[src/rtl/chase_dir_ctrl.sv]
`default_nettype none
// ============================================================================
// Module   : chase_dir_ctrl
// Brief    : Time-multiplexed chase-direction engine for N_CH chasers.
//            Build option CHASE_LFSR_EN: blocked-turn sign taken from an LFSR.
// Revision : 1.0 - initial release
// ============================================================================
module chase_dir_ctrl #(
    parameter int XW         = 11,
    parameter int YW         = 10,
    parameter int N_CH       = 4,
    parameter int TICK_DIV   = 1000000,
    parameter int DEADZONE   = 4,
    parameter int HOLD_TICKS = 2
) (
    input  logic                 clk,
    input  logic                 rst_n,
    input  logic                 en,
    input  logic [XW-1:0]        target_x,
    input  logic [YW-1:0]        target_y,
    input  logic [N_CH*XW-1:0]   chaser_x,
    input  logic [N_CH*YW-1:0]   chaser_y,
    input  logic [N_CH-1:0]      blocked,
    output logic [2*N_CH-1:0]    dir,
    output logic [N_CH-1:0]      dir_valid,
    output logic                 busy
);

    localparam int c_W  = ((XW > YW) ? XW : YW) + 1;
    localparam int c_PW = $clog2(TICK_DIV);
    localparam int c_IW = (N_CH > 1) ? $clog2(N_CH) : 1;
    localparam int c_HW = (HOLD_TICKS > 0) ? $clog2(HOLD_TICKS + 1) : 1;

    localparam logic [c_PW-1:0] c_TICK_LAST = c_PW'(TICK_DIV - 1);
    localparam logic [c_IW-1:0] c_LAST_CH   = c_IW'(N_CH - 1);
    localparam logic [c_W:0]    c_DZ        = (c_W + 1)'(DEADZONE);
    localparam logic [c_HW-1:0] c_HOLD      = c_HW'(HOLD_TICKS);

    typedef enum logic [0:0] {
        S_IDLE = 1'b0,
        S_SCAN = 1'b1
    } state_t;

    state_t            r_state;
    state_t            w_state_nx;
    logic [c_PW-1:0]   r_pre;
    logic [c_IW-1:0]   r_idx;
    logic [c_IW-1:0]   w_idx_nx;
    logic              r_pend;
    logic              w_pend_nx;
    logic              w_tick;
    logic              w_eval;

    logic [2*N_CH-1:0] w_dir_all;
    logic [N_CH-1:0]   w_valid_all;
    logic [N_CH-1:0]   w_held_all;

    logic [XW-1:0]     w_cx;
    logic [YW-1:0]     w_cy;
    logic              w_blk;
    logic [1:0]        w_cur_dir;
    logic              w_cur_held;

    logic [c_W-1:0]    w_cxe, w_cye, w_txe, w_tye;
    logic [c_W-1:0]    w_dx, w_dy;
    logic              w_x_dom, w_y_dom, w_x_dec, w_y_dec;
    logic              w_prev_x, w_use_x, w_blk_inc;
    logic [1:0]        w_track_dir, w_blk_dir, w_new_dir;

    // ------------------------------------------------------------------------
    // Decision-tick prescaler
    // ------------------------------------------------------------------------
    always_ff @(posedge clk) begin
        if (!rst_n) begin
            r_pre <= '0;
        end else if (en) begin
            r_pre <= (r_pre == c_TICK_LAST) ? '0 : r_pre + c_PW'(1);
        end
    end

    assign w_tick = en && (r_pre == c_TICK_LAST);

    // ------------------------------------------------------------------------
    // Scan FSM
    // ------------------------------------------------------------------------
    always_ff @(posedge clk) begin
        if (!rst_n) begin
            r_state <= S_IDLE;
            r_idx   <= '0;
            r_pend  <= 1'b0;
        end else begin
            r_state <= w_state_nx;
            r_idx   <= w_idx_nx;
            r_pend  <= w_pend_nx;
        end
    end

    always_comb begin
        w_state_nx = r_state;
        w_idx_nx   = r_idx;
        w_pend_nx  = r_pend;
        w_eval     = 1'b0;
        case (r_state)
            S_IDLE: begin
                w_pend_nx = 1'b0;
                if (w_tick) begin
                    w_state_nx = S_SCAN;
                    w_idx_nx   = '0;
                end
            end
            S_SCAN: begin
                w_eval = 1'b1;
                if (r_idx == c_LAST_CH) begin
                    w_idx_nx = '0;
                    // A tick landing on the final slot is treated like a pending one.
                    if (r_pend || w_tick) begin
                        w_state_nx = S_SCAN;
                        w_pend_nx  = 1'b0;
                    end else begin
                        w_state_nx = S_IDLE;
                    end
                end else begin
                    w_idx_nx = r_idx + c_IW'(1);
                    if (w_tick) begin
                        w_pend_nx = 1'b1;
                    end
                end
            end
            default: begin
                w_state_nx = S_IDLE;
                w_idx_nx   = '0;
                w_pend_nx  = 1'b0;
            end
        endcase
        if (!en) begin
            w_pend_nx = 1'b0;
        end
    end

    assign busy = (r_state == S_SCAN);

    // ------------------------------------------------------------------------
    // Channel select and shared evaluator
    // ------------------------------------------------------------------------
    always_comb begin
        w_cx       = '0;
        w_cy       = '0;
        w_blk      = 1'b0;
        w_cur_dir  = 2'd0;
        w_cur_held = 1'b0;
        for (int i = 0; i < N_CH; i++) begin
            if (r_idx == c_IW'(i)) begin
                w_cx       = chaser_x[i*XW +: XW];
                w_cy       = chaser_y[i*YW +: YW];
                w_blk      = blocked[i];
                w_cur_dir  = w_dir_all[2*i +: 2];
                w_cur_held = w_held_all[i];
            end
        end
    end

    assign w_cxe   = c_W'(w_cx);
    assign w_cye   = c_W'(w_cy);
    assign w_txe   = c_W'(target_x);
    assign w_tye   = c_W'(target_y);
    assign w_dx    = (w_cxe >= w_txe) ? (w_cxe - w_txe) : (w_txe - w_cxe);
    assign w_dy    = (w_cye >= w_tye) ? (w_cye - w_tye) : (w_tye - w_cye);
    assign w_x_dom = {1'b0, w_dx} > ({1'b0, w_dy} + c_DZ);
    assign w_y_dom = {1'b0, w_dy} > ({1'b0, w_dx} + c_DZ);
    assign w_x_dec = w_cxe > w_txe;
    assign w_y_dec = w_cye > w_tye;
    assign w_prev_x = w_cur_dir[1];

    always_comb begin
        w_use_x = w_prev_x;
        if (w_x_dom) begin
            w_use_x = 1'b1;
        end else if (w_y_dom) begin
            w_use_x = 1'b0;
        end else if (w_prev_x && (w_dx == '0)) begin
            w_use_x = 1'b0;
        end else if (!w_prev_x && (w_dy == '0)) begin
            w_use_x = 1'b1;
        end
    end

    // Direction code bit 1 selects the x axis, bit 0 means increase.
    assign w_track_dir = w_use_x ? {1'b1, ~w_x_dec} : {1'b0, ~w_y_dec};

`ifdef CHASE_LFSR_EN
    logic [15:0] r_lfsr;
    logic        w_lfsr_fb;

    assign w_lfsr_fb = r_lfsr[0] ^ r_lfsr[2] ^ r_lfsr[3] ^ r_lfsr[5];

    always_ff @(posedge clk) begin
        if (!rst_n) begin
            r_lfsr <= 16'hACE1;
        end else begin
            r_lfsr <= {w_lfsr_fb, r_lfsr[15:1]};
        end
    end

    assign w_blk_inc = r_lfsr[0];
`else
    assign w_blk_inc = w_prev_x ? ~w_y_dec : ~w_x_dec;
`endif

    assign w_blk_dir = {~w_prev_x, w_blk_inc};

    always_comb begin
        w_new_dir = w_track_dir;
        if (w_blk) begin
            w_new_dir = w_blk_dir;
        end else if ((w_dx == '0) && (w_dy == '0)) begin
            w_new_dir = w_cur_dir;
        end
    end

    // ------------------------------------------------------------------------
    // Per-channel direction / hold state
    // ------------------------------------------------------------------------
    for (genvar g = 0; g < N_CH; g++) begin : g_ch
        logic [1:0]      r_dir;
        logic [c_HW-1:0] r_hold;
        logic            r_valid;
        logic            w_sel;

        assign w_sel = w_eval && (r_idx == c_IW'(g));

        always_ff @(posedge clk) begin
            if (!rst_n) begin
                r_dir   <= 2'd0;
                r_hold  <= '0;
                r_valid <= 1'b0;
            end else begin
                r_valid <= 1'b0;
                if (w_sel) begin
                    if (w_cur_held) begin
                        r_hold <= r_hold - c_HW'(1);
                    end else begin
                        r_valid <= 1'b1;
                        r_dir   <= w_new_dir;
                        if (w_blk) begin
                            r_hold <= c_HOLD;
                        end
                    end
                end
            end
        end

        assign w_dir_all[2*g +: 2] = r_dir;
        assign w_valid_all[g]      = r_valid;
        assign w_held_all[g]       = (r_hold != '0);
    end

    assign dir       = w_dir_all;
    assign dir_valid = w_valid_all;

endmodule
`default_nettype wire
[config.mk]
export PLATFORM = ihp-sg13g2
export DESIGN_NAME = chase_dir_ctrl
export DESIGN_NICKNAME = d
export VERILOG_FILES = /design/src/rtl/chase_dir_ctrl.sv
export SDC_FILE = /design/constraint.sdc
export NUM_CORES = 1
export LEC_CHECK = 0
export BUFFER_PORTS_ARGS = -buffer_cell sg13g2_buf_2
export CAP_MARGIN = 15
export CORE_UTILIZATION = 29
export DETAILED_ROUTE_END_ITERATION = 8
export PLACE_DENSITY = 0.57
export RECOVER_POWER = 100
export SYNTH_ARGS = -nofsm -noshare
export SYNTH_HDL_FRONTEND = slang
export SYNTH_SLANG_ARGS = --single-unit
[constraint.sdc]
create_clock -name clk -period 3.25 [get_ports clk]
set_input_delay 0.1625 -clock clk [delete_from_list [all_inputs] [get_ports clk]]
set_output_delay 0.1625 -clock clk [all_outputs]
set_load 0.05 [all_outputs]
==> out/metrics.cfg, run 1 <==
[timing]
maxSlewViolCount = 0
post-route-period-util = 0.978
worst_slack_ns = 0.0704
fmax_mhz = 315
slew_headroom = 0.844
layout_min_cycle_time_ns = 3.18
worst_pin_slew_ns = 0.391
setup-violations-final = 0
rsz0062_at_grt = true
drv_fanout = 0
hold_viol = 0
skew_ns = 0.00405

[cells_and_area]
layout_commonest_cell = buf_1
drive_above_1_share = 0.184
fin_area_um2 = 13600
fin_cells = 1170
fin_util = 0.376
antenna_cells = 0
area_delta_synth_final_pct = 27.3
fill_cells = 2450
layout_common_cells = buf_1 (168), buf_2 (150), nor2_1 (88), nand2_1 (72), o21ai_1 (64)
final_net_count = 1280

[job]
max_cap_viol_count = 0

[power_and_ir_drop]
vdd_drop_max_uv = 3020
clkPwrFrac = 0.187
pwr-share-seq = 0.395
switchingPower_mw = 0.576
intPower_mw = 1.30
combinationalPowerShare = 0.419
powerDensity_nw_per_um2 = 138
p_sw_frac = 0.307
power.leakage_nw = 1450

[routing]
drc = 0
wl_per_cell_um = 24.5
wl_um = 28700
initialDrtViolationCount = 372
wl_metal3_um = 11600
num_vias = 7104
wl_metal2_um = 16100
metal4_length_um = 995
first_pass_iters = 4
via_per_inst = 6.07
postRouteAntennaNets = 0

[clocking]
cts_tree = done
cts.clk_slew.worst_paths_ns = 0.03
clockBufferDepth = 2
clock_latency_ns = 0.18
htreeDepth = 3
cts_root_buffer = buf_8
cts_made_buffers = 9
clock-sinks = 44
cts_hold_buffers = 0

[placement]
post-dp-hpwl_um = 24300
gp_congestion = 0.521
placed_cells = 1092
io_buffer_count = 124
placed_cell_area_um2 = 12500
pre_cts_slack_ns = -0.0474

[global_routing]
grt_use_total = 0.0707
grt_max_degree = 9
grt_overflow_total = 0
grt_pass1_wl_um = 43100
first_global_vias = 6738
antenna_found_initial = 0

[worst_setup_path]
arrival_ns = 3.23
critical_path.slowest_cell = mux4_1
crit_start = r_idx[0]
rr_worst_depth = 22
end_kind = flop
reg2reg_slack_ns = 0.07
crit_type = flop to flop
critPathMostFrequentCell = a221oi_1
startpoint_type = flop
r2r-end = g_ch[1].r_dir[0]
crit_end = g_ch[1].r_dir[0]
reg2reg_from = r_idx[0]
critical_path_required_ns = 3.30
path_cells = buf_8 > buf_16 > mux4_1 > a22oi_1 > a221oi_1 > a221oi_1 > buf_2 > or3_1 > buf_2 > buf_1 > nand4_1 > nand4_1 > nor4_2 > a221oi_1 > a21o_1 > a21o_1 > a221oi_1 > a221oi_1 > buf_2 > o21ai_1 > nor2b_2 > a21oi_2
slowest_delay_ns = 0.25
critPathMaxFanout = 7

[logic_synthesis]
synth.cell_area_um2 = 10700
ys_types = 38
ys_ff_latch = 44
syn_inst = 852
synth-seq-area-share = 0.202
postSynthAreaPerCell_um2 = 12.5
yosysWarnings = 1

[floorplanning]
initial_core_util = 0.295
die_area_um2 = 51400
die_w_um = 227
num_io_pins = 125
die_y_um = 227
taps = 0
coreArea_um2 = 36100
row_count = 50

[worst_hold_path]
hold_class = input pin to flop

[run_status]
status = finished, final reports clean

==> cell type report <==
class | instances | area [µm²] | area share
Multi-Input combinational cell | 690 | 7720 | 0.569
Timing Repair Buffer | 331 | 2880 | 0.212
Sequential cell | 44 | 2160 | 0.159
Tie cell | 44 | 319 | 0.0235
Inverter | 48 | 261 | 0.0193
Clock buffer | 9 | 212 | 0.0156
Clock inverter | 4 | 21.8 | 0.00160
==> flip-flops by register name, summed over array words and instances, names as in the netlist <==
register	flops
g_ch.r_dir	8
r_pend	1
g_ch.r_valid	4
r_idx	2
r_pre	20
g_ch.r_hold	8
busy	1
==> synth_stat cells <==
cell type	number	area, µm²
and4_1	8	116
nand4_1	21	229
mux4_1	24	914
nor4_2	1	21.8
nand2_2	1	10.9
xor2_1	7	102
buf_16	2	90.7
nand2_1	74	537
nor3_2	2	32.7
nor2b_1	13	118
nand2b_1	24	218
or3_1	12	152
nor2_1	93	675
xnor2_1	36	523
buf_4	6	87.1
o21ai_1	64	581
buf_1	45	327
a22oi_1	27	293
nor2_2	2	21.8
nand2b_2	1	14.5
inv_1	48	261
a21o_1	19	241
nor3_1	24	218
nor2b_2	2	25.4
dfrbpq_1	44	2160
a21oi_1	64	581
nand3b_1	5	63.5
and3_1	9	114
nand3_1	32	290
a221oi_1	36	523
mux2_1	5	90.7
or4_1	6	87.1
buf_8	4	94.3
or2_1	27	245
nor4_1	14	152
tiehi	1	7.26
and2_1	37	336
buf_2	12	109
==> power groups by stage <==
| stage | clock, mW | combinational, mW | sequential, mW |
|---|---|---|---|
| 2_1_floorplan | 0 | 0.486 | 0.746 |
| 3_3_place_gp | 0 | 0.695 | 0.746 |
| 3_5_place_dp | 0 | 0.695 | 0.746 |
| 4_1_cts | 0.356 | 0.701 | 0.739 |
| 5_1_grt | 0.377 | 0.864 | 0.739 |
| 6_report | 0.350 | 0.784 | 0.739 |
==> worst max-delay path, delay by kind of cell (launching register included) <==
family | cells | cell delay [ns]
multiplexers | 1 | 0.25
flip-flops | 1 | 0.18
AND/OR/NAND/NOR | 5 | 0.79
buffers and inverters | 6 | 0.56
AO/OA/AOI/OAI | 10 | 1.28
==> layer usage <==
layer / GRT usage / share of wire / vias up
Metal5: 0 / 0 / -
Metal2: 0.184 / 0.56 / 3235
Metal3: 0.107 / 0.40 / 164
Metal1: - / - / 3705
Metal4: 0.000341 / 0.035 / 0
==> cell families after synthesis <==
kind of cell / synth area share
simple gates: 0.345
compound gates: 0.208
buf+inv: 0.0909
flops: 0.202
xor+xnor: 0.0586
mux: 0.0943
other cells: 0.000681
==> timing repair <==
item	4_1_cts	5_1_grt
hold endpoints to repair	0	0
endpoints found under the setup margin	8	8
setup buffers	3	63
pin swaps	1	58
resized for setup	1	63
==> metrics by stage <==
stage               hold WS [ns]  TNS [ns]  total power [mW]
floorplan                  0.249         0              1.23
global placement           0.279    -0.114              1.44
detailed placement         0.287    -0.303              1.44
CTS                        0.172         0              1.80
global route               0.176    -0.955              1.98
finish                     0.181         0              1.87
==> worst min-delay path by stage <==
| stage | startpoint | to | slack, ns | depth (start not counted) |
|---|---|---|---|---|
| 4_1_cts | en | r_pend | 0.17 | 3 |
| 5_1_grt | en | r_pend | 0.18 | 3 |
| 6_report | en | r_pend | 0.18 | 3 |
| 3_5_place_dp | r_pend | r_pend | 0.29 | 2 |
| 3_3_place_gp | r_pend | r_pend | 0.28 | 2 |
| 2_1_floorplan | en | r_pend | 0.25 | 2 |
Power figures use the tool's default switching activity.
==> run 2: changes to the inputs <==
--- a/config.mk
+++ b/config.mk
@@ -7,9 +7,9 @@
 export LEC_CHECK = 0
 export BUFFER_PORTS_ARGS = -buffer_cell sg13g2_buf_2
 export CAP_MARGIN = 15
-export CORE_UTILIZATION = 29
+export CORE_UTILIZATION = 55
 export DETAILED_ROUTE_END_ITERATION = 8
-export PLACE_DENSITY = 0.57
+export PLACE_DENSITY = 0.89
 export RECOVER_POWER = 100
 export SYNTH_ARGS = -nofsm -noshare
 export SYNTH_HDL_FRONTEND = slang
==> out/metrics.cfg, run 2 (synthesis gave the netlist of run 1 again) <==
[placement]
pre_cts_slack_ns = -0.185
io_buffer_count = 124
post-dp-hpwl_um = 22100
placed_cells = 1035
gp_congestion = 0.578

[floorplanning]
row_count = 36
coreArea_um2 = 18900
die_area_um2 = 30300
die_y_um = 174
num_io_pins = 125
taps = 0
die_w_um = 174
initial_core_util = 0.565

[clocking]
cts_made_buffers = 9
cts_root_buffer = buf_8
cts_tree = done
cts.clk_slew.worst_paths_ns = 0.03
clock_latency_ns = 0.17
cts_hold_buffers = 0
clockBufferDepth = 2
clock-sinks = 44
htreeDepth = 3

[worst_setup_path]
slowest_delay_ns = 0.27
critPathMostFrequentCell = a221oi_1
crit_type = flop to flop
startpoint_type = flop
arrival_ns = 3.37
crit_buf_inv = 5
critical_path_required_ns = 3.29
critPathMaxFanout = 7
end_kind = flop
path_cells = buf_8 > buf_16 > mux4_1 > a22oi_1 > a221oi_1 > a221oi_1 > o21ai_1 > a22oi_1 > nor4_2 > buf_2 > buf_1 > or2_1 > a21oi_1 > a221oi_1 > a21o_1 > a221oi_1 > a221oi_1 > buf_2 > nor4_2 > nand2b_2 > a21oi_1
path_delay_family = compound AO/OA/AOI/OAI gates
critical_path.slowest_cell = mux4_1

[worst_hold_path]
hold_class = input pin to flop

[cells_and_area]
fin_util = 0.696
fin_cells = 1126
final_net_count = 1236
reg_top3 = r_pre x20, g_ch.r_dir x8, g_ch.r_hold x8
largest_reg_flops = 20
drive_above_1_share = 0.166
layout_common_cells = buf_1 (146), buf_2 (131), nor2_1 (89), nand2_1 (72), o21ai_1 (64)
largest-register = r_pre
layout_commonest_cell = buf_1
antenna_cells = 0
area_delta_synth_final_pct = 23.2

[timing]
maxSlewViolCount = 0
whs_ns = 0.189
worst_slack_ns = -0.0820
post-route-period-util = 1.03
worst_pin_slew_ns = 0.443
drv_fanout = 0
skew_ns = 0.00325
setup-violations-final = 8
fmax_mhz = 300
layout_min_cycle_time_ns = 3.33
hold_viol = 0
slew_headroom = 0.823
rsz0062_at_grt = true

[power_and_ir_drop]
powerDensity_nw_per_um2 = 140
power.total_mw = 1.84
vdd_drop_max_uv = 2090
power.leakage_nw = 436

[global_routing]
first_global_vias = 6591
grt_max_degree = 9
grt_pass1_wl_um = 40700
antenna_found_initial = 0
grt_use_total = 0.112
grt_overflow_total = 0

[routing]
wl_um = 28400
drc = 0
postRouteAntennaNets = 0
wl_per_cell_um = 25.3
num_vias = 7575
first_pass_iters = 5
initialDrtViolationCount = 711
via_per_inst = 6.73

[run_status]
violations = setup timing
status = finished, violations left

[job]
max_cap_viol_count = 0

run 2: cell types whose count changed in the layout (fill, tap and decap cells not counted), sizes merged:
cell,previous run,this run
buf,340,296
run 2: metal layers:
layer / GRT usage / wire [µm]
Metal3: 0.160 / 11000
Metal5: 0 / 85
Metal4: 0.00522 / 3100
Metal2: 0.302 / 14200
run 2: what timing repair did:
action / in CTS / in global routing
pin swaps: 6 / 41
resized for setup: 7 / 38
setup buffers: 8 / 70
gates cloned: 0 / 0
setup endpoints to repair: 8 / 8
run 2: report_power, final:
part	total [mW]	switching [mW]	internal, mW
combinational	0.760	0.436	0.323
clock	0.343	0.136	0.207
sequential	0.740	0.00164	0.738
total	1.84	0.574	1.27
run 2: worst paths after layout:
path,from,endpoint,slack [ns],depth (start not counted)
min reg2reg,r_pend,r_pend,0.29,2
min,en,r_pend,0.19,3
max reg2reg,r_idx[0],g_ch[2].r_dir[1],-0.08,21
max,r_idx[0],g_ch[2].r_dir[1],-0.08,21
run 2: final cells by class:
type,instances,area [µm²]
clock inverters,4,21.8
multi-input cells,690,7680
flip-flops and latches,44,2160
fillers,921,5750
repair buffers,287,2480
inverters,48,261
tie cells,44,319
clock buffers,9,212
run 2: through the flow:
stage	setup TNS, ns	instance area [µm²]
floorplan	0	11000
global route	-1.60	13100
CTS	0	12400
global placement	-0.359	12100
finish	-0.379	13100
detailed placement	-1.29	12100
run 2: worst register-to-register path: cells and delay by family, from the launching register on:
family,cells,stage delay [ns]
AO/OA/AOI/OAI,11,1.70
buffers and inverters,5,0.52
AND/OR/NAND/NOR,4,0.49
multiplexers,1,0.28
flip-flops,1,0.21
==> run 3: changes to the inputs <==
--- a/config.mk
+++ b/config.mk
@@ -7,9 +7,9 @@
 export LEC_CHECK = 0
 export BUFFER_PORTS_ARGS = -buffer_cell sg13g2_buf_2
 export CAP_MARGIN = 15
-export CORE_UTILIZATION = 55
+export CORE_UTILIZATION = 59
 export DETAILED_ROUTE_END_ITERATION = 8
-export PLACE_DENSITY = 0.89
+export PLACE_DENSITY = 0.94
 export RECOVER_POWER = 100
 export SYNTH_ARGS = -nofsm -noshare
 export SYNTH_HDL_FRONTEND = slang
==> out/metrics.cfg, run 3 (synthesis gave the netlist of run 1 again) <==
[worst_setup_path]
r2r-end = g_ch[0].r_dir[1]
crit_buf_inv = 4
path_delay_family = compound AO/OA/AOI/OAI gates
end_kind = flop
arrival_ns = 3.34
reg2reg_from = r_idx[0]
reg2reg_slack_ns = 0.01
critPathMostFrequentCell = a221oi_1
path_cells = buf_8 > mux4_1 > buf_1 > or2_1 > a221oi_1 > or3_1 > a21o_1 > a221oi_1 > o21ai_1 > a221oi_1 > buf_2 > xnor2_1 > nand2b_1 > a21oi_1 > o21ai_1 > a221oi_1 > buf_1 > nor4_2 > nand2b_2 > a21oi_2
critical_path.slowest_cell = a221oi_1
crit_type = flop to flop
critPathMaxFanout = 8
rr_worst_depth = 20
critical_path_required_ns = 3.35
slowest_delay_ns = 0.31
startpoint_type = flop
crit_start = r_idx[0]

[timing]
skew_ns = 0.00563
layout_min_cycle_time_ns = 3.24
worst_slack_ns = 0.0115
drv_fanout = 0
post-route-period-util = 0.996
hold_viol = 0
maxSlewViolCount = 0
fmax_mhz = 309
setup-violations-final = 0
rsz0062_at_grt = true
worst_pin_slew_ns = 0.423
slew_headroom = 0.831

[clocking]
cts.clk_slew.worst_paths_ns = 0.05
cts_made_buffers = 9
htreeDepth = 3
cts_root_buffer = buf_4
clockBufferDepth = 2
clock-sinks = 44
cts_tree = done
clock_latency_ns = 0.23

[routing]
wl_metal3_um = 9980
drc = 0
postRouteAntennaNets = 0
wl_um = 28300
metal4_length_um = 3570
wl_metal2_um = 14700
wl_per_cell_um = 25.5
first_pass_iters = 5
num_vias = 7555
initialDrtViolationCount = 733
via_per_inst = 6.81

[floorplanning]
die_w_um = 169
initial_core_util = 0.602
die_y_um = 169
row_count = 35
taps = 0
coreArea_um2 = 17700
die_area_um2 = 28700
num_io_pins = 125

[power_and_ir_drop]
combinationalPowerShare = 0.441
power.leakage_nw = 377
switchingPower_mw = 0.559
vdd_drop_max_uv = 2350
p_sw_frac = 0.325
clkPwrFrac = 0.131
powerDensity_nw_per_um2 = 133
power.total_mw = 1.72
intPower_mw = 1.16
pwr-share-seq = 0.427

[worst_hold_path]
whs_endpoint = r_pend
min_from = en
hold_class = input pin to flop
worstHoldPathCells = 3

[cells_and_area]
fin_util = 0.732
area_delta_synth_final_pct = 21.6
largest-register = r_pre
final_net_count = 1220
largest_reg_flops = 20
fin_area_um2 = 13000
drive_above_1_share = 0.179
layout_commonest_cell = buf_1
multiInputGateArea_um2 = 7720
layout_common_cells = buf_1 (130), buf_2 (128), nor2_1 (84), nand2_1 (70), o21ai_1 (64)
antenna_cells = 0
ff_latch_area_um2 = 2160
reg_top3 = r_pre x20, g_ch.r_dir x8, g_ch.r_hold x8
fin_cells = 1110
fill_cells = 813

[global_routing]
antenna_found_initial = 0
grt_overflow_total = 0
first_global_vias = 6422
grt_use_total = 0.119
grt_max_degree = 9
grt_pass1_wl_um = 40400

[placement]
placed_cell_area_um2 = 11900
placed_cells = 1021
pre_cts_slack_ns = -0.0952
gp_congestion = 0.578
post-dp-hpwl_um = 21400
io_buffer_count = 124

[run_status]
status = finished, final reports clean

[job]
max_cap_viol_count = 0

[run 3: worst reg2reg max path: stages, from the launching register on]
cell,delay [ns]
dfrbpq_2,0.21
buf_8,0.09
mux4_1,0.27
buf_1,0.18
or2_1,0.12
a221oi_1,0.10
or3_1,0.20
a21o_1,0.15
a221oi_1,0.31
o21ai_1,0.12
a221oi_1,0.15
buf_2,0.13
xnor2_1,0.12
nand2b_1,0.15
a21oi_1,0.12
o21ai_1,0.09
a221oi_1,0.18
buf_1,0.12
nor4_2,0.05
nand2b_2,0.16
a21oi_2,0.09
[run 3: power by group through the flow]
stage	clock, mW	combinational, mW	sequential [mW]
final	0.226	0.760	0.736
after global routing	0.245	0.824	0.736
after CTS	0.228	0.653	0.736
after detailed placement	0	0.637	0.746
after global placement	0	0.624	0.746
after floorplan	0	0.486	0.746
[run 3: per-stage QoR]
stage               hold slack, ns  setup TNS, ns
floorplan                    0.249              0
global placement             0.278              0
detailed placement           0.293         -0.502
CTS                          0.121              0
global route                 0.124          -1.27
finish                       0.129              0
[run 3: timing repair]
action | in CTS | in global routing
pin swaps | 5 | 47
setup endpoints to repair | 8 | 8
setup buffers | 17 | 60
resized for setup | 4 | 54
hold buffers | 0 | 0
[run 3: area by class of cell]
class,count,area share
multi-input combinational,690,0.596
tie,44,0.0246
clock buffer,9,0.0101
timing repair buffer,271,0.181
sequential,44,0.167
inverter,48,0.0202
clock inverter,4,0.00168
[run 3: how the worst max path moves through the flow]
stage               cells after the start          endpoint  slack (ns)
finish                                 20  g_ch[0].r_dir[1]        0.01
global route                           19  g_ch[3].r_dir[0]       -0.17
CTS                                    18  g_ch[0].r_dir[1]       0.003
detailed placement                     19  g_ch[0].r_dir[1]        -0.1
global placement                       18  g_ch[3].r_dir[1]        0.03
floorplan                              21  g_ch[3].r_dir[1]        0.34
[run 3: per-layer routing]
| metal | track usage | vias up | part of all wire |
|---|---|---|---|
| Metal1 | - | 3579 | - |
| Metal2 | 0.341 | 3384 | 0.52 |
| Metal3 | 0.154 | 584 | 0.35 |
| Metal4 | 0.00255 | 8 | 0.13 |
| Metal5 | 0 | - | 0.0016 |
